===== src/rtl/btn_event_decoder.sv =====
// Button event decoder: resynchronises the debounced level and turns it
// into press/release, click, double-click, long-press and repeat pulses.
module btn_event_decoder #(
  parameter int CLK_PER_MS = 100000,
  parameter int LONG_MS    = 1000,
  parameter int DCLICK_MS  = 300,
  parameter int REPEAT_MS  = 200
) (
  input  logic clk,
  input  logic rst_n,
  input  logic btn_ok,
  output logic held,
  output logic press_pulse,
  output logic release_pulse,
  output logic click,
  output logic double_click,
  output logic long_press,
  output logic repeat_pulse
);

  localparam int PW = (CLK_PER_MS > 2) ? $clog2(CLK_PER_MS) : 1;
  localparam logic [PW-1:0] PMAX = PW'(CLK_PER_MS - 1);
  localparam logic [15:0] T_LONG = 16'(LONG_MS);
  localparam logic [15:0] T_DCLK = 16'(DCLICK_MS);
  localparam logic [15:0] T_REP  = 16'(REPEAT_MS);

  typedef enum logic [2:0] {
    IDLE   = 3'd0,
    PRESS1 = 3'd1,
    WAIT2  = 3'd2,
    PRESS2 = 3'd3,
    LONG   = 3'd4
  } state_t;

  logic          r_s1;
  logic          r_s2;
  logic          r_btn_d;
  logic          r_press;
  logic          r_release;
  logic [PW-1:0] r_presc;
  logic [15:0]   r_ms_cnt;
  state_t        r_state;
  logic          r_click;
  logic          r_dclick;
  logic          r_long;
  logic          r_rep;

  logic w_rise;
  logic w_fall;
  logic w_tick;

  assign w_rise = r_s2 & ~r_btn_d;
  assign w_fall = ~r_s2 & r_btn_d;
  assign w_tick = (r_presc == PMAX);

  assign held          = r_s2;
  assign press_pulse   = r_press;
  assign release_pulse = r_release;
  assign click         = r_click;
  assign double_click  = r_dclick;
  assign long_press    = r_long;
  assign repeat_pulse  = r_rep;

  // btn_ok is from another clock domain: two flops before any use
  always_ff @(posedge clk or negedge rst_n) begin
    if (!rst_n) begin
      r_s1      <= 1'b0;
      r_s2      <= 1'b0;
      r_btn_d   <= 1'b0;
      r_press   <= 1'b0;
      r_release <= 1'b0;
    end else begin
      r_s1      <= btn_ok;
      r_s2      <= r_s1;
      r_btn_d   <= r_s2;
      r_press   <= w_rise;
      r_release <= w_fall;
    end
  end

  always_ff @(posedge clk or negedge rst_n) begin
    if (!rst_n) begin
      r_presc <= '0;
    end else if (w_tick) begin
      r_presc <= '0;
    end else begin
      r_presc <= r_presc + 1'b1;
    end
  end

  // Edges are tested before timeouts so a coincident timeout is dropped.
  // A transition below overrides the tick increment with a clear.
  always_ff @(posedge clk or negedge rst_n) begin
    if (!rst_n) begin
      r_state  <= IDLE;
      r_ms_cnt <= '0;
      r_click  <= 1'b0;
      r_dclick <= 1'b0;
      r_long   <= 1'b0;
      r_rep    <= 1'b0;
    end else begin
      r_click  <= 1'b0;
      r_dclick <= 1'b0;
      r_long   <= 1'b0;
      r_rep    <= 1'b0;
      if (w_tick && (r_ms_cnt != 16'hFFFF)) begin
        r_ms_cnt <= r_ms_cnt + 16'd1;
      end
      unique case (r_state)
        IDLE: begin
          if (w_rise) begin
            r_state  <= PRESS1;
            r_ms_cnt <= '0;
          end
        end
        PRESS1: begin
          if (w_fall) begin
            r_state  <= WAIT2;
            r_ms_cnt <= '0;
          end else if (r_ms_cnt == T_LONG) begin
            r_state  <= LONG;
            r_ms_cnt <= '0;
            r_long   <= 1'b1;
          end
        end
        WAIT2: begin
          if (w_rise) begin
            r_state  <= PRESS2;
            r_ms_cnt <= '0;
          end else if (r_ms_cnt == T_DCLK) begin
            r_state  <= IDLE;
            r_ms_cnt <= '0;
            r_click  <= 1'b1;
          end
        end
        PRESS2: begin
          if (w_fall) begin
            r_state  <= IDLE;
            r_ms_cnt <= '0;
            r_dclick <= 1'b1;
          end else if (r_ms_cnt == T_LONG) begin
            r_state  <= LONG;
            r_ms_cnt <= '0;
            r_long   <= 1'b1;
          end
        end
        LONG: begin
          if (w_fall) begin
            r_state  <= IDLE;
            r_ms_cnt <= '0;
          end else if (r_ms_cnt == T_REP) begin
            r_ms_cnt <= '0;
            r_rep    <= 1'b1;
          end
        end
        default: begin
          r_state  <= IDLE;
          r_ms_cnt <= '0;
        end
      endcase
    end
  end

endmodule

===== config.mk =====
export PLATFORM = ihp-sg13g2
export DESIGN_NAME = btn_event_decoder
export DESIGN_NICKNAME = d
export VERILOG_FILES = /design/src/rtl/btn_event_decoder.sv
export SDC_FILE = /design/constraint.sdc
export NUM_CORES = 1
export LEC_CHECK = 0
export CAP_MARGIN = 20
export CORE_ASPECT_RATIO = 1.5
export CORE_MARGIN = 20
export CORE_UTILIZATION = 61
export DETAILED_ROUTE_END_ITERATION = 10
export DONT_BUFFER_PORTS = 1
export PLACE_DENSITY = 0.82
export SLEW_MARGIN = 20
export SYNTH_ARGS = -nofsm -noshare
export SYNTH_HDL_FRONTEND = slang
export SYNTH_SLANG_ARGS = --single-unit

===== constraint.sdc =====
create_clock -name clk -period 1.45 [get_ports clk]
set_clock_uncertainty 0.1 [all_clocks]
set_input_delay 0.2175 -clock clk [delete_from_list [all_inputs] [get_ports clk]]
set_output_delay 0.2175 -clock clk [all_outputs]
set_load 0.01 [all_outputs]

===== ihp-sg13g2_excerpts/config.mk =====
# Some lines of ihp-sg13g2/config.mk
# A value set with ?= is a default, which the design's own settings replace.
export DONT_USE_CELLS += \
sg13g2_lgcp_1 \
sg13g2_sighold \
sg13g2_slgcp_1 \
sg13g2_dfrbp_2
export IO_PLACER_V ?= Metal2
export IO_PLACER_H ?= Metal3
export CORE_MARGIN ?= 17.5
export PLACE_DENSITY ?= 0.65
export MIN_ROUTING_LAYER    ?= Metal2
export MAX_ROUTING_LAYER    ?= Metal5

===== ihp-sg13g2_excerpts/tech.lef =====
# Some lines of ihp-sg13g2/lef/sg13g2_tech.lef
LAYER Metal1
  TYPE ROUTING ;
  DIRECTION HORIZONTAL ;
  PITCH 0.42 ;
  WIDTH 0.16 ;
END Metal1
LAYER Metal2
  TYPE ROUTING ;
  DIRECTION VERTICAL ;
  PITCH 0.48 ;
  WIDTH 0.20 ;
END Metal2
LAYER Metal3
  TYPE ROUTING ;
  DIRECTION HORIZONTAL ;
  PITCH 0.42 ;
  WIDTH 0.20 ;
END Metal3
LAYER Metal4
  TYPE ROUTING ;
  DIRECTION VERTICAL ;
  PITCH 0.48 ;
  WIDTH 0.20 ;
END Metal4
LAYER Metal5
  TYPE ROUTING ;
  DIRECTION HORIZONTAL ;
  PITCH 0.42 ;
  WIDTH 0.20 ;
END Metal5
# Some lines of ihp-sg13g2/lef/sg13g2_stdcell.lef
SITE CoreSite
  CLASS CORE ;
  SIZE 0.48 BY 3.78 ;
END CoreSite

===== ihp-sg13g2_excerpts/setRC.tcl =====
# Some lines of ihp-sg13g2/setRC.tcl
# kohm/um and pF/um, for estimates until the routed wires are extracted.
set_layer_rc -layer Metal2 -resistance 2.53519E-03 -capacitance 1.69121E-04
set_layer_rc -layer Metal3 -resistance 1.54329E-03 -capacitance 1.82832E-04
set_layer_rc -layer Metal4 -resistance 6.31424E-04 -capacitance 1.66454E-04
set_layer_rc -layer Metal5 -resistance 6.84051E-04 -capacitance 8.57431E-05
set_wire_rc -signal -resistance 2.07259E-03 -capacitance 1.73072E-04
set_wire_rc -clock -resistance 2.48603E-03 -capacitance 1.44812E-04

===== ihp-sg13g2_excerpts/cells.lib =====
/* Excerpt of the cell library that the flow read, with its values unchanged. Cells: for some kinds
   of gate, the type with the most total area after synthesis of run 1. It also covers part of the
   worst setup path after layout of run 1. Delay tables are given for some arcs of that path. Other
   cells, attributes and tables are omitted. */
/* ihp-sg13g2/lib/sg13g2_stdcell_typ_1p20V_25C.lib */
library (sg13g2_stdcell_typ_1p20V_25C) {
  delay_model : table_lookup;
  capacitive_load_unit (1,pf);
  leakage_power_unit : "1pW";
  time_unit : "1ns";
  voltage_unit : "1V";
  nom_temperature : 25;
  nom_voltage : 1.2;
  operating_conditions (sg13g2_stdcell_typ_1p20V_25C) {
    process : 1;
    temperature : 25;
    voltage : 1.2;
  }
  lu_table_template (TIMING_DELAY_7x7ds1) {
    variable_1 : input_net_transition;
    variable_2 : total_output_net_capacitance;
  }
  cell (sg13g2_a21oi_1) {
    area : 9.072;
    cell_leakage_power : 114.477;
    pin (Y) {
      direction : "output";
      function : "!((A1*A2)+B1)";
    }
    pin (A1) {
      direction : "input";
      capacitance : 0.00301392;
      rise_capacitance : 0.00298592;
      fall_capacitance : 0.00304192;
    }
    pin (A2) {
      direction : "input";
      capacitance : 0.00304949;
      rise_capacitance : 0.00309582;
      fall_capacitance : 0.00300316;
    }
    pin (B1) {
      direction : "input";
      capacitance : 0.00287829;
      rise_capacitance : 0.0029488;
      fall_capacitance : 0.00280779;
    }
  }
  cell (sg13g2_dfrbpq_1) {
    area : 48.9888;
    cell_leakage_power : 510.516;
    pin (Q) {
      direction : "output";
      function : "IQ";
      timing () {
        related_pin : "CLK";
        timing_sense : non_unate;
        timing_type : rising_edge;
        cell_rise (TIMING_DELAY_7x7ds1) {
          index_1 ("0.0186, 0.0966, 0.174, 0.3294, 0.6408, 1.263, 2.5074");
          index_2 ("0.001, 0.0234, 0.039, 0.0648, 0.108, 0.18, 0.3");
          values ( \
            "0.156312, 0.221556, 0.264872, 0.336742, 0.456284, 0.655461, 0.98727", \
            "0.193883, 0.259702, 0.303134, 0.374646, 0.494267, 0.693571, 1.02603", \
            "0.219552, 0.28525, 0.328671, 0.400172, 0.519756, 0.718981, 1.05283", \
            "0.258003, 0.323679, 0.367198, 0.438686, 0.558207, 0.75734, 1.0894", \
            "0.313349, 0.378983, 0.422406, 0.494019, 0.613563, 0.812697, 1.14462", \
            "0.389671, 0.455303, 0.498808, 0.570266, 0.689911, 0.889149, 1.22102", \
            "0.492522, 0.55849, 0.601935, 0.673454, 0.793027, 0.992345, 1.32417" \
          );
        }
      }
    }
    pin (CLK) {
      direction : "input";
      capacitance : 0.00276968;
      rise_capacitance : 0.00296935;
      fall_capacitance : 0.00253673;
    }
    pin (D) {
      direction : "input";
      capacitance : 0.00141962;
      rise_capacitance : 0.00140953;
      fall_capacitance : 0.00142972;
    }
    pin (RESET_B) {
      direction : "input";
      capacitance : 0.00508666;
      rise_capacitance : 0.00509659;
      fall_capacitance : 0.00507838;
    }
    ff (IQ,IQN) {
      clear : "RESET_B'";
      clocked_on : "CLK";
      next_state : "D";
    }
  }
  cell (sg13g2_nand4_1) {
    area : 10.8864;
    pin (Y) {
      direction : "output";
      function : "!(A*B*C*D)";
      timing () {
        related_pin : "C";
        timing_sense : negative_unate;
        timing_type : combinational;
        cell_fall (TIMING_DELAY_7x7ds1) {
          index_1 ("0.0186, 0.0966, 0.174, 0.3294, 0.6408, 1.263, 2.5074");
          index_2 ("0.001, 0.0234, 0.039, 0.0648, 0.108, 0.18, 0.3");
          values ( \
            "0.0791897, 0.257114, 0.379621, 0.581898, 0.920276, 1.48483, 2.42468", \
            "0.10484, 0.287102, 0.410026, 0.612881, 0.951772, 1.51633, 2.45636", \
            "0.122763, 0.31317, 0.436788, 0.639716, 0.978718, 1.5433, 2.48382", \
            "0.149237, 0.359991, 0.487556, 0.692292, 1.03187, 1.59691, 2.53813", \
            "0.184844, 0.43981, 0.57861, 0.793643, 1.13878, 1.70466, 2.64554", \
            "0.231357, 0.56474, 0.728882, 0.968928, 1.3381, 1.91894, 2.86522", \
            "0.305536, 0.750595, 0.96008, 1.24848, 1.67121, 2.30329, 3.28792" \
          );
        }
      }
    }
    pin (A) {
      direction : "input";
      capacitance : 0.00287103;
      rise_capacitance : 0.00290247;
      fall_capacitance : 0.00283958;
    }
    pin (B) {
      direction : "input";
      capacitance : 0.00301034;
      rise_capacitance : 0.00310698;
      fall_capacitance : 0.00291369;
    }
    pin (C) {
      direction : "input";
      capacitance : 0.00302907;
      rise_capacitance : 0.00313842;
      fall_capacitance : 0.00291972;
    }
    pin (D) {
      direction : "input";
      capacitance : 0.00299934;
      rise_capacitance : 0.00312127;
      fall_capacitance : 0.00287742;
    }
  }
  cell (sg13g2_nor2_1) {
    area : 7.2576;
    cell_leakage_power : 82.9235;
    pin (Y) {
      direction : "output";
      function : "!(A+B)";
      timing () {
        related_pin : "B";
        timing_sense : negative_unate;
        timing_type : combinational;
        cell_rise (TIMING_DELAY_7x7ds1) {
          index_1 ("0.0186, 0.0966, 0.174, 0.3294, 0.6408, 1.263, 2.5074");
          index_2 ("0.001, 0.0234, 0.039, 0.0648, 0.108, 0.18, 0.3");
          values ( \
            "0.0354437, 0.167884, 0.257977, 0.406183, 0.654438, 1.06774, 1.75696", \
            "0.0583183, 0.203188, 0.293381, 0.442158, 0.690831, 1.10461, 1.79402", \
            "0.0706742, 0.236449, 0.327929, 0.476635, 0.725244, 1.14, 1.82824", \
            "0.0875366, 0.294866, 0.395804, 0.54924, 0.798443, 1.21217, 1.90141", \
            "0.110238, 0.382659, 0.507416, 0.682432, 0.944948, 1.36212, 2.05097", \
            "0.139966, 0.503209, 0.664244, 0.885028, 1.19355, 1.64636, 2.34522", \
            "0.178398, 0.659607, 0.878351, 1.16965, 1.5666, 2.11326, 2.89652" \
          );
        }
      }
    }
    pin (A) {
      direction : "input";
      capacitance : 0.00304068;
      rise_capacitance : 0.00301218;
      fall_capacitance : 0.00306918;
    }
    pin (B) {
      direction : "input";
      capacitance : 0.00291906;
      rise_capacitance : 0.00299277;
      fall_capacitance : 0.00284534;
    }
  }
  cell (sg13g2_o21ai_1) {
    area : 9.072;
    cell_leakage_power : 126.64;
    pin (Y) {
      direction : "output";
      function : "!((A1+A2)*B1)";
    }
    pin (A1) {
      direction : "input";
      capacitance : 0.00337155;
      rise_capacitance : 0.00346418;
      fall_capacitance : 0.00327892;
    }
    pin (A2) {
      direction : "input";
      capacitance : 0.0033406;
      rise_capacitance : 0.00352754;
      fall_capacitance : 0.00315366;
    }
    pin (B1) {
      direction : "input";
      capacitance : 0.00320963;
      rise_capacitance : 0.00329962;
      fall_capacitance : 0.00311964;
    }
  }
  cell (sg13g2_xnor2_1) {
    area : 14.5152;
    cell_leakage_power : 194.767;
    pin (Y) {
      direction : "output";
      function : "!(A^B)";
    }
    pin (A) {
      direction : "input";
      capacitance : 0.00562179;
      rise_capacitance : 0.00565498;
      fall_capacitance : 0.0055886;
    }
    pin (B) {
      direction : "input";
      capacitance : 0.00508831;
      rise_capacitance : 0.00510961;
      fall_capacitance : 0.00506701;
    }
  }
}

**Cells and area after synthesis of run 1, for the excerpt's cell types**

Cells by type:

| library cell | number | total area (um^2) |
|---|---|---|
| dfrbpq_1 | 45 | 2204.5 |
| a21oi_1 | 19 | 172.4 |
| nor2_1 | 21 | 152.4 |
| o21ai_1 | 16 | 145.2 |
| xnor2_1 | 10 | 145.2 |
| nand4_1 | 8 | 87.1 |
| types not in the excerpt (23) | 120 | 1206.5 |
| all cells | 239 | 4113.2 |

**Slew, load and delay along the final worst setup path of run 1**

Loads are pin plus wire capacitance. Wire resistance can move a delay away from a plain table lookup.

- Path kind: flip-flop to flip-flop
- Clock arrival at the launching flip-flop: 0.2273 ns

Arc by arc:

| library cell | pins | edge in and out | input wire delay (ns) | input slew (ns) | load (pF) | arc delay (ns) |
|---|---|---|---|---|---|---|
| dfrbpq_1 | CLK->Q | rise->rise | 0.0000 | 0.0438 | 0.0166 | 0.2139 |
| nand4_1 | D->Y | rise->fall | 0.0002 | 0.0754 | 0.0060 | 0.1417 |
| buf_4 | A->X | fall->fall | 0.0000 | 0.1068 | 0.0215 | 0.1174 |
| nor4_2 | C->Y | fall->rise | 0.0004 | 0.0330 | 0.0188 | 0.2030 |
| nand4_1 | C->Y | rise->fall | 0.0001 | 0.2105 | 0.0092 | 0.2002 |
| nor2_1 | B->Y | fall->rise | 0.0000 | 0.1498 | 0.0071 | 0.1102 |
| mux2_1 | S->X | rise->fall | 0.0001 | 0.0941 | 0.0033 | 0.1776 |

- Data arrival time: 1.3922 ns
- Data required time: 1.4642 ns
- Path slack: 0.0719 ns

==> Implementation_results.wiki, run 1 <==
{| class="wikitable"
! Metric !! Value
|-
| Depth of the worst register-to-register path || 6
|-
| PwrDens || 532.4 nW/um^2
|-
| Worst-skew pair later-pin latency || 0.23 ns
|-
| Maximum fanout count along the critical path || 4
|-
| Total core area || 6305 um^2
|-
| Antenna cells || 0
|-
| Smallest hold slack || 0.09787 ns
|-
| Mean cell area of the mapped netlist || 17.21 um^2
|-
| Count of state elements after synthesis || 45
|-
| Worst min-delay path class || flop to flop
|-
| Hold Crit Endpoint || held
|-
| Commonest register cell after synthesis || sg13g2_dfrbpq_1
|-
| Most frequent cells in the layout || sg13g2_dfrbpq_1, sg13g2_buf_1, sg13g2_nor2_1
|-
| Nets@finish || 285
|-
| Number of max-fanout violations in the final report || 1
|-
| Netlist area before placement || 4113 um^2
|-
| Total detailed-routing wirelength || 6655 um
|-
| Total DRC errors in the routed layout || 0
|-
| Leading cell type in the layout, fill and taps excluded || sg13g2_dfrbpq_1
|-
| Mean routed wirelength per cell || 23.52 um
|-
| P_leak || 0.1304 uW
|-
| Endpoint type of the worst setup path || flop
|-
| Nature of the critical path startpoint || flop
|-
| Fraction of final layout cells with drive strength greater than 1 || 5.300%
|-
| Slowest cell delay on critical path || 0.21 ns
|-
| Final Hold Fails || 0
|-
| Startpoint of the worst-slack reg-to-reg timing path || r_presc[3]
|-
| Layout area overhead || 11.20%
|-
| Die extent in y || 140.6 um
|-
| Top cells by area, synth || sg13g2_dfrbpq_1, sg13g2_a21oi_1, sg13g2_nor2_1
|-
| Highest Clock Rate || 725.7 MHz
|-
| Warning count from the yosys run || 1
|-
| Number of DRC markers in iteration 0 || 117
|-
| CTS Root Cell || sg13g2_buf_4
|-
| Net Count, Synth || 242
|-
| Critical path launch point || r_presc[3]
|-
| Cell family contributing the most delay on the critical path || simple AND/OR/NAND/NOR gates
|-
| Die ar. || 15,050 um^2
|-
| Antenna Nets Post-Route || 0
|-
| Part of the Yosys area used for sequential elements || 53.60%
|-
| Max-slew violations || 0
|-
| Filler instances || 289
|-
| Initial cell density of the core || 65.24%
|-
| TritonCTS clock tree || built
|-
| H-Tree Depth || 3
|-
| Peak supply drop || 5.389 mV
|-
| Number of cells on the worst hold path || 0
|-
| Number of primary I/O pins || 10
|-
| Final worst-path cycle share || 95.04%
|-
| Post-cts gate resize count || 0
|-
| Die W || 107.0 um
|-
| Weighted congestion at the end of routability-driven global placement || 0.4566
|-
| Buffers from clock root to sink, at most || 2
|-
| Worst-path cell with the longest stage delay || sg13g2_dfrbpq_1
|-
| Max-cap viol count || 0
|-
| Yosys cell types || 29
|-
| First-pass detailed-route iteration total || 4
|-
| Status || finished with violations
|-
| Reg clk slew, reported paths || 0.04 ns
|-
| Synth area leader || sg13g2_dfrbpq_1
|-
| First-pass GRT wire length || 10,220 um
|-
| IO Port Bufs || 0
|-
| Top cell by count, worst path || sg13g2_nand4_1
|-
| Category of the critical setup timing path || flop to flop
|-
| Time the worst path needs with I/O delays and setup || 1.378 ns
|-
| Via count || 1,899
|-
| Final setup violation count || 0
|-
| Data arrival, critical path || 1.39 ns
|-
| Pin count of the biggest net entering global routing || 42
|-
| Slack of the worst reg-to-reg path || 0.07 ns
|-
| Global routing usage summed across all routing layers || 6.135%
|-
| Via count of the first global-routing pass || 1,755
|-
| Gate Count Post-Synth || 239
|-
| Overall overflow remaining after global route || 0
|-
| Critical path data required time || 1.46 ns
|-
| Via density per instance || 6.710
|-
| Worst path cell trace || nand4_1 > buf_4 > nor4_2 > nand4_1 > nor2_1 > mux2_1
|-
| Buf+Inv Stages, Crit Path || 1
|-
| Clock Sinks || 45
|-
| Fraction of synthesized cell area taken by the top area cell type || 53.60%
|-
| Critical hold path startpoint || r_s1
|-
| Antenna violations before repair || 0
|-
| Failing checks || max-fanout violations
|-
| Final HPWL DP || 4463 um
|-
| Well-Tap Cells || 0
|-
| Worst Max-Slew Pin Slew || 0.4162 ns
|-
| TritonCTS buffer count || 9
|-
| Headroom to the max-slew limit || 83.40%
|-
| Endpoint of the most critical register-to-register path || r_presc[16]
|-
| Placement Rows || 25
|-
| PnR Total Power || 2435 uW
|}
-- state kept, by name (all words and copies together), names as in the netlist --
register	flops
click	1
double_click	1
held	1
long_press	1
press_pulse	1
r_btn_d	1
r_ms_cnt	16
r_presc	17
r_s1	1
r_state	3
release_pulse	1
repeat_pulse	1
-- timing repair --
| action | 4_1_cts | 5_1_grt |
|---|---|---|
| hold buffers | 2 | 7 |
| setup endpoints to repair | 0 | 12 |
| setup buffers | 0 | 1 |
| hold endpoints to repair | 6 | 15 |
-- worst max-delay path by stage --
stage | slack (ns) | depth (start not counted) | endpoint
3_5_place_dp | 0.04 | 5 | r_presc[16]
6_report | 0.07 | 6 | r_presc[16]
4_1_cts | 0.03 | 5 | r_presc[16]
3_3_place_gp | 0.1 | 6 | r_ms_cnt[7]
5_1_grt | -0.01 | 7 | r_ms_cnt[11]
2_1_floorplan | 0.16 | 6 | r_ms_cnt[4]
-- cells in the mapped netlist (all sizes together), types with 8 or more instances --
cell type  instances
a21oi             19
and3               8
dfrbpq            45
inv               12
nand2             18
nand2b             8
nand3             14
nand4              8
nor2              21
nor3              12
nor4               9
o21ai             16
xnor2             10
-- worst register-to-register path, delay by kind of cell, from the launching register on --
family / cells / stage delay [ns]
mux: 1 / 0.18
simple gates: 4 / 0.65
flops: 1 / 0.21
buf+inv: 1 / 0.12
-- logic make-up after synthesis --
| group | share of synthesized area, % |
|---|---|
| AOI/OAI and AO/OA | 8.556 |
| xor gates and xnor gates | 4.588 |
| buffers and inverters | 2.558 |
| DFF | 53.60 |
| muxes | 1.323 |
| and+or+nand+nor | 29.38 |
-- report_power, final --
part,total (uW),switching (uW),internal (uW)
Sequential,1740,30.5,1700
Clock,508,273,234
Combinational,192,119,73.4
-- layout make-up --
type / count / area, um^2 / share of cell area (%)
clock inverters: 3 / 16.33 / 0.3570
inverters: 12 / 65.32 / 1.428
repair buffers: 36 / 353.8 / 7.735
flip-flops and latches: 45 / 2205 / 48.20
multi-input cells: 178 / 1804 / 39.43
clock buffers: 9 / 130.6 / 2.856
-- per-layer routing --
metal / global-route usage [%] / wire length, um / vias to the layer above
Metal5: 0 / 0 / -
Metal3: 7.991 / 2413 / 64
Metal1: - / - / 975
Metal4: 0 / 372 / 0
Metal2: 17.61 / 3869 / 860
-- through the flow --
step                cells  cell area (um^2)  setup TNS [ns]  setup slack [ns]  util (%)
CTS                   275              4445               0           0.03486     70.50
global route          283              4574        -0.03631          -0.01438     72.55
detailed placement    261              4266               0           0.04216     67.65
global placement      261              4266               0           0.09906     67.65
floorplan             239              4113               0            0.1610         -
finish                283              4574               0           0.07193     72.55
Power figures use the tool's default switching activity.
==> run 2, diff against run 1 <==
CORE_UTILIZATION = 24   (was 61)
PLACE_DENSITY = 0.4   (was 0.82)
REMOVE_ABC_BUFFERS = 1   (was default)
clock period = 1.55 ns   (was 1.45 ns; I/O delays follow)
==> run 2 against run 1 <==
Compared with the run above:
- the run now ends clean
- wire length up 8.6%
- register-to-register slack better by 0.06 ns
- final cell count down 1.8%
- sequential power down 6%
- hold slack worse by 0.036 ns
- sequential share of layout area up 0.37 points
==> Implementation_results.wiki, run 2 (same netlist as run 1, synthesis figures left out) <==
{| class="wikitable"
! Metric !! Value
|-
| Depth of the worst register-to-register path || 5 (-1)
|-
| Maximum fanout count along the critical path || 4 (unchanged)
|-
| Category of the critical setup timing path || flop to flop
|-
| Overall overflow remaining after global route || 0 (unchanged)
|-
| Largest Register || r_presc
|-
| PwrDens || 556.7 nW/um^2 (+4.6%)
|-
| TritonCTS clock tree || built
|-
| Startpoint of the worst-slack reg-to-reg timing path || r_ms_cnt[9]
|-
| Initial cell density of the core || 24.91% (-40 points)
|-
| Number of flip-flops under the largest register name || 17 (unchanged)
|-
| Post-layout instance count excluding filler cells || 278 (-1.8%)
|-
| Most frequent cells in the layout || sg13g2_dfrbpq_1, sg13g2_buf_1, sg13g2_nor2_1
|-
| Endpoint type of the worst setup path || flop
|-
| Max-cap viol count || 0 (unchanged)
|-
| TritonCTS buffer count || 9 (unchanged)
|-
| Die extent in y || 200.3 um (+43%)
|-
| Slowest cell delay on critical path || 0.27 ns (+0.06 ns)
|-
| Mean routed wirelength per cell || 26.01 um (+11%)
|-
| Via count || 1,802 (-5.1%)
|-
| First-pass GRT wire length || 11,890 um (+16%)
|-
| Worst min-delay path class || input port to asynchronous set/reset pin
|-
| Die ar. || 29,430 um^2 (+96%)
|-
| Max-slew violations || 0 (unchanged)
|-
| Instance area after placement || 4295 um^2 (+0.68%)
|-
| Headroom to the max-slew limit || 88.77% (+5.4 points)
|-
| Filler instances || 1,123 (+290%)
|-
| Global routing usage summed across all routing layers || 3.680% (-2.5 points)
|-
| Antenna Nets Post-Route || 0 (unchanged)
|-
| Peak supply drop || 2.834 mV (-47%)
|-
| Total Neg Setup Slack || 0 ns (unchanged)
|-
| Weighted congestion at the end of routability-driven global placement || 0.4554 (-0.26%)
|-
| Nature of the critical path startpoint || flop
|-
| Unrepaired setup endpoints after global routing || false
|-
| Worst-skew pair later-pin latency || 0.18 ns (-0.05 ns)
|-
| Total detailed-routing wirelength || 7230 um (+8.6%)
|-
| Slack of the worst reg-to-reg path || 0.13 ns (+0.06 ns)
|-
| First-pass detailed-route iteration total || 4 (unchanged)
|-
| Clock Sinks || 45 (unchanged)
|-
| Buffers from clock root to sink, at most || 2 (unchanged)
|-
| Antenna violations before repair || 0 (unchanged)
|-
| Layout area overhead || 10.37%
|-
| Pin count of the biggest net entering global routing || 46 (+9.5%)
|-
| Multi-input gate area in the final layout || 1804 um^2 (unchanged)
|-
| Final worst-path cycle share || 91.41% (-3.6 points)
|-
| Highest Clock Rate || 705.8 MHz (-2.7%)
|-
| Final setup violation count || 0 (unchanged)
|-
| Nets@finish || 280 (-1.8%)
|-
| Via density per instance || 6.482 (-3.4%)
|-
| Final Hold Fails || 0 (unchanged)
|-
| Total DRC errors in the routed layout || 0 (unchanged)
|-
| Die W || 146.9 um (+37%)
|-
| Number of primary I/O pins || 10 (unchanged)
|-
| Time the worst path needs with I/O delays and setup || 1.417 ns (+0.03884 ns)
|-
| IO Port Bufs || 0 (unchanged)
|-
| Number of DRC markers in iteration 0 || 71 (-39%)
|-
| Worst Max-Slew Pin Slew || 0.2815 ns (-0.1347 ns)
|-
| Post-CTS setup repair buffer count || 0 (unchanged)
|-
| Top cell by count, worst path || sg13g2_nand4_1
|-
| Layout Cell Area excl Fill || 4540 um^2 (-0.75%)
|-
| Critical path data required time || 1.51 ns (+0.05 ns)
|-
| Endpoint of the most critical register-to-register path || r_ms_cnt[4]
|-
| Status || finished clean
|-
| Antenna cells || 0 (unchanged)
|-
| Reg clk slew, reported paths || 0.03 ns (about the same)
|-
| Cell family contributing the most delay on the critical path || simple AND/OR/NAND/NOR gates
|-
| Data arrival, critical path || 1.38 ns (about the same)
|-
| PnR Total Power || 2527 uW (+3.8%)
|-
| Well-Tap Cells || 0 (unchanged)
|-
| Post-cts gate resize count || 0 (unchanged)
|-
| CTS Root Cell || sg13g2_buf_8
|-
| P_leak || 0.7639 uW (+490%)
|-
| Inst Count DP || 265 (+1.5%)
|-
| Sequential cell area || 2205 um^2 (unchanged)
|-
| Leading cell type in the layout, fill and taps excluded || sg13g2_dfrbpq_1
|-
| Worst path cell trace || nand4_1 > nor3_2 > nand4_1 > and4_1 > mux2_1
|-
| Placement Rows || 41 (+64%)
|-
| Buf+Inv Stages, Crit Path || 0 (-1)
|-
| Worst-path cell with the longest stage delay || sg13g2_nand4_1
|-
| Via count of the first global-routing pass || 1,868 (+6.4%)
|-
| Fraction of final layout cells with drive strength greater than 1 || 5.036% (-0.26 points)
|-
| H-Tree Depth || 3 (unchanged)
|-
| Number of max-fanout violations in the final report || 0 (-1)
|-
| Leading registers by flop count || r_presc: 17 flops, r_ms_cnt: 16 flops, r_state: 3 flops
|-
| Final HPWL DP || 5223 um (+17%)
|-
| Total core area || 16,510 um^2 (+160%)
|}
-- run 2: cell count changes in the layout (fill, tap and decap cells not counted), sizes merged --
cell / change
dlygate4sd3: -8
buf: +3
-- run 2: worst register-to-register path, stage delays in order, from the launching register on --
cell and delay [ns]:
sg13g2_dfrbpq_1 0.21, sg13g2_nand4_1 0.27, sg13g2_nor3_2 0.13, sg13g2_nand4_1 0.25
sg13g2_and4_1 0.19, sg13g2_mux2_1 0.14
-- run 2: what timing repair did --
action | in CTS | in global routing
endpoints found under the hold margin | 1 | 0
hold buffers | 1 | 0
setup endpoints to repair | 0 | 1
-- run 2: power breakdown --
part / internal (uW) / total, uW / switching [uW]
clock: 432 / 739 / 306
combinational: 60.3 / 157 / 96.9
sequential: 1600 / 1630 / 29.4
-- run 2: worst max-delay path by stage --
stage,start,endpoint,depth (start not counted)
floorplan,r_presc[0],r_ms_cnt[1],5
global placement,r_presc[1],r_presc[16],6
detailed placement,r_presc[1],r_presc[16],6
CTS,r_presc[1],r_presc[16],6
global route,r_presc[3],r_ms_cnt[6],8
finish,r_ms_cnt[9],r_ms_cnt[4],5
-- run 2: layout make-up --
| class | count | share of cell area, % |
|---|---|---|
| clock buffer | 9 | 4.676 |
| sequential | 45 | 48.56 |
| clock inverter | 3 | 0.3597 |
| multi-input combinational | 178 | 39.73 |
| timing repair buffer | 31 | 5.236 |
| inverter | 12 | 1.439 |
-- run 2: layer usage --
metal   global-route usage (%)  routed length, um  vias to the layer above
Metal5                       0                  0                        -
Metal4                       0                104                        0
Metal3                   5.023               2820                       12
Metal2                   10.41               4305                      820
Metal1                       -                  -                      970
-- run 2: stage by stage --
| step | utilization [%] | hold WS [ns] | worst slack (ns) |
|---|---|---|---|
| 2_1_floorplan | - | 0.08358 | 0.09977 |
| 3_3_place_gp | 26.01 | 0.08408 | 0.09849 |
| 3_5_place_dp | 26.01 | 0.08422 | 0.1123 |
| 4_1_cts | 27.49 | 0.07900 | 0.09667 |
| 5_1_grt | 27.49 | 0.07922 | 0.01683 |
| 6_report | 27.49 | 0.06195 | 0.1331 |
==> run 3, diff against run 2 <==
--- a/constraint.sdc
+++ b/constraint.sdc
@@ -4,2 +4,2 @@
 set_output_delay 0.2325 -clock clk [all_outputs]
-set_load 0.01 [all_outputs]
+set_load 0.02 [all_outputs]
==> run 3 against run 2 <==
Compared with the run above:
- design area increased by 0.52%
- die area unchanged
- core utilization up 0.14 points
- maximum frequency fell by 1.1%
- non-clock buffer count increased by 3
- sequential power barely moved
- critical path type unchanged
==> Implementation_results.wiki, run 3 (same netlist as run 1, synthesis figures left out) <==
{| class="wikitable"
! Metric !! Value
|-
| Number of DRC markers in iteration 0 || 54 (-24%)
|-
| CTS Root Cell || sg13g2_buf_8
|-
| Max-slew violations || 0 (unchanged)
|-
| Worst min-delay path class || input port to asynchronous set/reset pin
|-
| Total Neg Setup Slack || 0 ns (unchanged)
|-
| Buffers from clock root to sink, at most || 2 (unchanged)
|-
| Well-Tap Cells || 0 (unchanged)
|-
| Status || finished clean
|-
| Leading cell type in the layout, fill and taps excluded || sg13g2_dfrbpq_1
|-
| Metal4 wire length || 55 um (-47%)
|-
| Leading registers by flop count || r_presc: 17 flops, r_ms_cnt: 16 flops, r_state: 3 flops
|-
| Initial cell density of the core || 24.91% (unchanged)
|-
| Highest Clock Rate || 698.2 MHz (-1.1%)
|-
| Share of the core filled with cells in the final layout || 27.63% (+0.14 points)
|-
| Antenna cells || 0 (unchanged)
|-
| Overall overflow remaining after global route || 0 (unchanged)
|-
| Antenna violations before repair || 0 (unchanged)
|-
| Die W || 146.9 um (unchanged)
|-
| Largest Register || r_presc
|-
| Number of primary I/O pins || 10 (unchanged)
|-
| Number of max-fanout violations in the final report || 0 (unchanged)
|-
| Antenna Nets Post-Route || 0 (unchanged)
|-
| Time the worst path needs with I/O delays and setup || 1.432 ns (+0.01530 ns)
|-
| Worst Max-Slew Pin Slew || 0.2975 ns (+0.01598 ns)
|-
| IO Port Bufs || 0 (unchanged)
|-
| Unrepaired setup endpoints after global routing || false
|-
| Worst Setup Slack post-DPL || 0.08898 ns (-0.02332 ns)
|-
| Critical path data required time || 1.51 ns (about the same)
|-
| Total detailed-routing wirelength || 7251 um (+0.29%)
|-
| First-pass detailed-route iteration total || 4 (unchanged)
|-
| Pin count of the biggest net entering global routing || 46 (unchanged)
|-
| TritonCTS buffer count || 9 (unchanged)
|-
| Via density per instance || 6.288 (-3.0%)
|-
| Via count || 1,767 (-1.9%)
|-
| Fraction of final layout cells with drive strength greater than 1 || 5.338% (+0.30 points)
|-
| Peak supply drop || 13.90 mV (+390%)
|-
| Final Hold Fails || 0 (unchanged)
|-
| Placement Rows || 41 (unchanged)
|-
| Via count of the first global-routing pass || 1,766 (-5.5%)
|-
| Category of the critical setup timing path || flop to flop
|-
| Die extent in y || 200.3 um (unchanged)
|-
| Total DRC errors in the routed layout || 0 (unchanged)
|-
| Metal2 wire length || 4429 um (+2.9%)
|-
| Headroom to the max-slew limit || 88.14% (-0.64 points)
|-
| Reg clk slew, reported paths || 0.03 ns (about the same)
|-
| PwrDens || 555.2 nW/um^2 (-0.27%)
|-
| Nets@finish || 283 (+1.1%)
|-
| P_leak || 0.7568 uW (-0.93%)
|-
| Fin worst setup slack || 0.1178 ns (-0.01530 ns)
|-
| Final worst-path cycle share || 92.40% (+0.99 points)
|-
| Layout area overhead || 10.94%
|-
| Mean routed wirelength per cell || 25.80 um (-0.78%)
|-
| Wire length on Metal3 || 2766 um (-1.9%)
|-
| H-Tree Depth || 3 (unchanged)
|-
| Weighted congestion at the end of routability-driven global placement || 0.4554 (unchanged)
|-
| Most frequent cells in the layout || sg13g2_dfrbpq_1, sg13g2_buf_1, sg13g2_nor2_1
|-
| Total core area || 16,510 um^2 (unchanged)
|-
| Max-cap viol count || 0 (unchanged)
|-
| First-pass GRT wire length || 11,450 um (-3.7%)
|-
| Endpoint type of the worst setup path || flop
|-
| Post-layout instance count excluding filler cells || 281 (+1.1%)
|-
| Die ar. || 29,430 um^2 (unchanged)
|-
| Number of flip-flops under the largest register name || 17 (unchanged)
|-
| Data arrival, critical path || 1.39 ns (about the same)
|-
| Nature of the critical path startpoint || flop
|-
| Maximum fanout count along the critical path || 4 (unchanged)
|-
| Sequential cell area || 2205 um^2 (unchanged)
|-
| Multi-input gate area in the final layout || 1804 um^2 (unchanged)
|-
| Final setup violation count || 0 (unchanged)
|-
| Final HPWL DP || 5245 um (+0.42%)
|-
| TritonCTS clock tree || built
|-
| Worst-skew pair later-pin latency || 0.17 ns (about the same)
|-
| Global routing usage summed across all routing layers || 3.605% (-0.075 points)
|-
| Filler instances || 1,144 (+1.9%)
|-
| Clock Sinks || 45 (unchanged)
|-
| Inst Count DP || 267 (+0.75%)
|}
## run 3: power breakdown
group / switching [uW] / internal (uW)
sequential: 31.0 / 1600
combinational: 97.7 / 61.0
clock: 309 / 433
## run 3: layout make-up
| class | instances | area share, % |
|---|---|---|
| inverters | 12 | 1.431 |
| clock inverters | 3 | 0.3579 |
| clock buffers | 9 | 4.652 |
| flip-flops and latches | 45 | 48.31 |
| repair buffers | 34 | 5.726 |
| multi-input cells | 178 | 39.52 |
## run 3: worst paths after layout
kind,startpoint,endpoint,slack [ns],cells after the start
worst max-delay path,r_ms_cnt[9],r_ms_cnt[4],0.12,5
worst min-delay path,rst_n,r_presc[12],0.06,0
worst max register to register,r_ms_cnt[9],r_ms_cnt[4],0.12,5
worst min register to register,r_s1,held,0.09,0
max in group asynchronous,rst_n,r_s1,1.25,0
min in group clk,r_s1,held,0.09,0
## run 3: per-stage QoR
stage	cell area [um^2]	hold WS, ns	total power (uW)
5_1_grt	4563	0.07542	2619
2_1_floorplan	4073	0.08358	1746
3_5_place_dp	4309	0.08621	1809
3_3_place_gp	4309	0.08510	1807
4_1_cts	4554	0.07872	2560
6_report	4563	0.06075	2534
## run 3: worst max-delay path, cell delays in order (launching register included)
cell,delay (ns)
sg13g2_dfrbpq_1,0.22
sg13g2_nand4_1,0.29
sg13g2_nor3_2,0.15
sg13g2_nand4_1,0.25
sg13g2_and4_1,0.19
sg13g2_mux2_1,0.13
## run 3: repair_timing
action | 4_1_cts | 5_1_grt
hold buffers | 1 | 0
hold endpoints to repair | 1 | 0
endpoints found under the setup margin | 0 | 4
resized for setup | 0 | 1
setup buffers | 0 | 1
## run 3: metal layers
metal   share of wire, %  global-route usage (%)  vias up
Metal1                 -                       -      968
Metal2                61                   10.27      791
Metal3                38                   4.868        8
Metal4              0.76                       0        0
Metal5                 0                       0        -
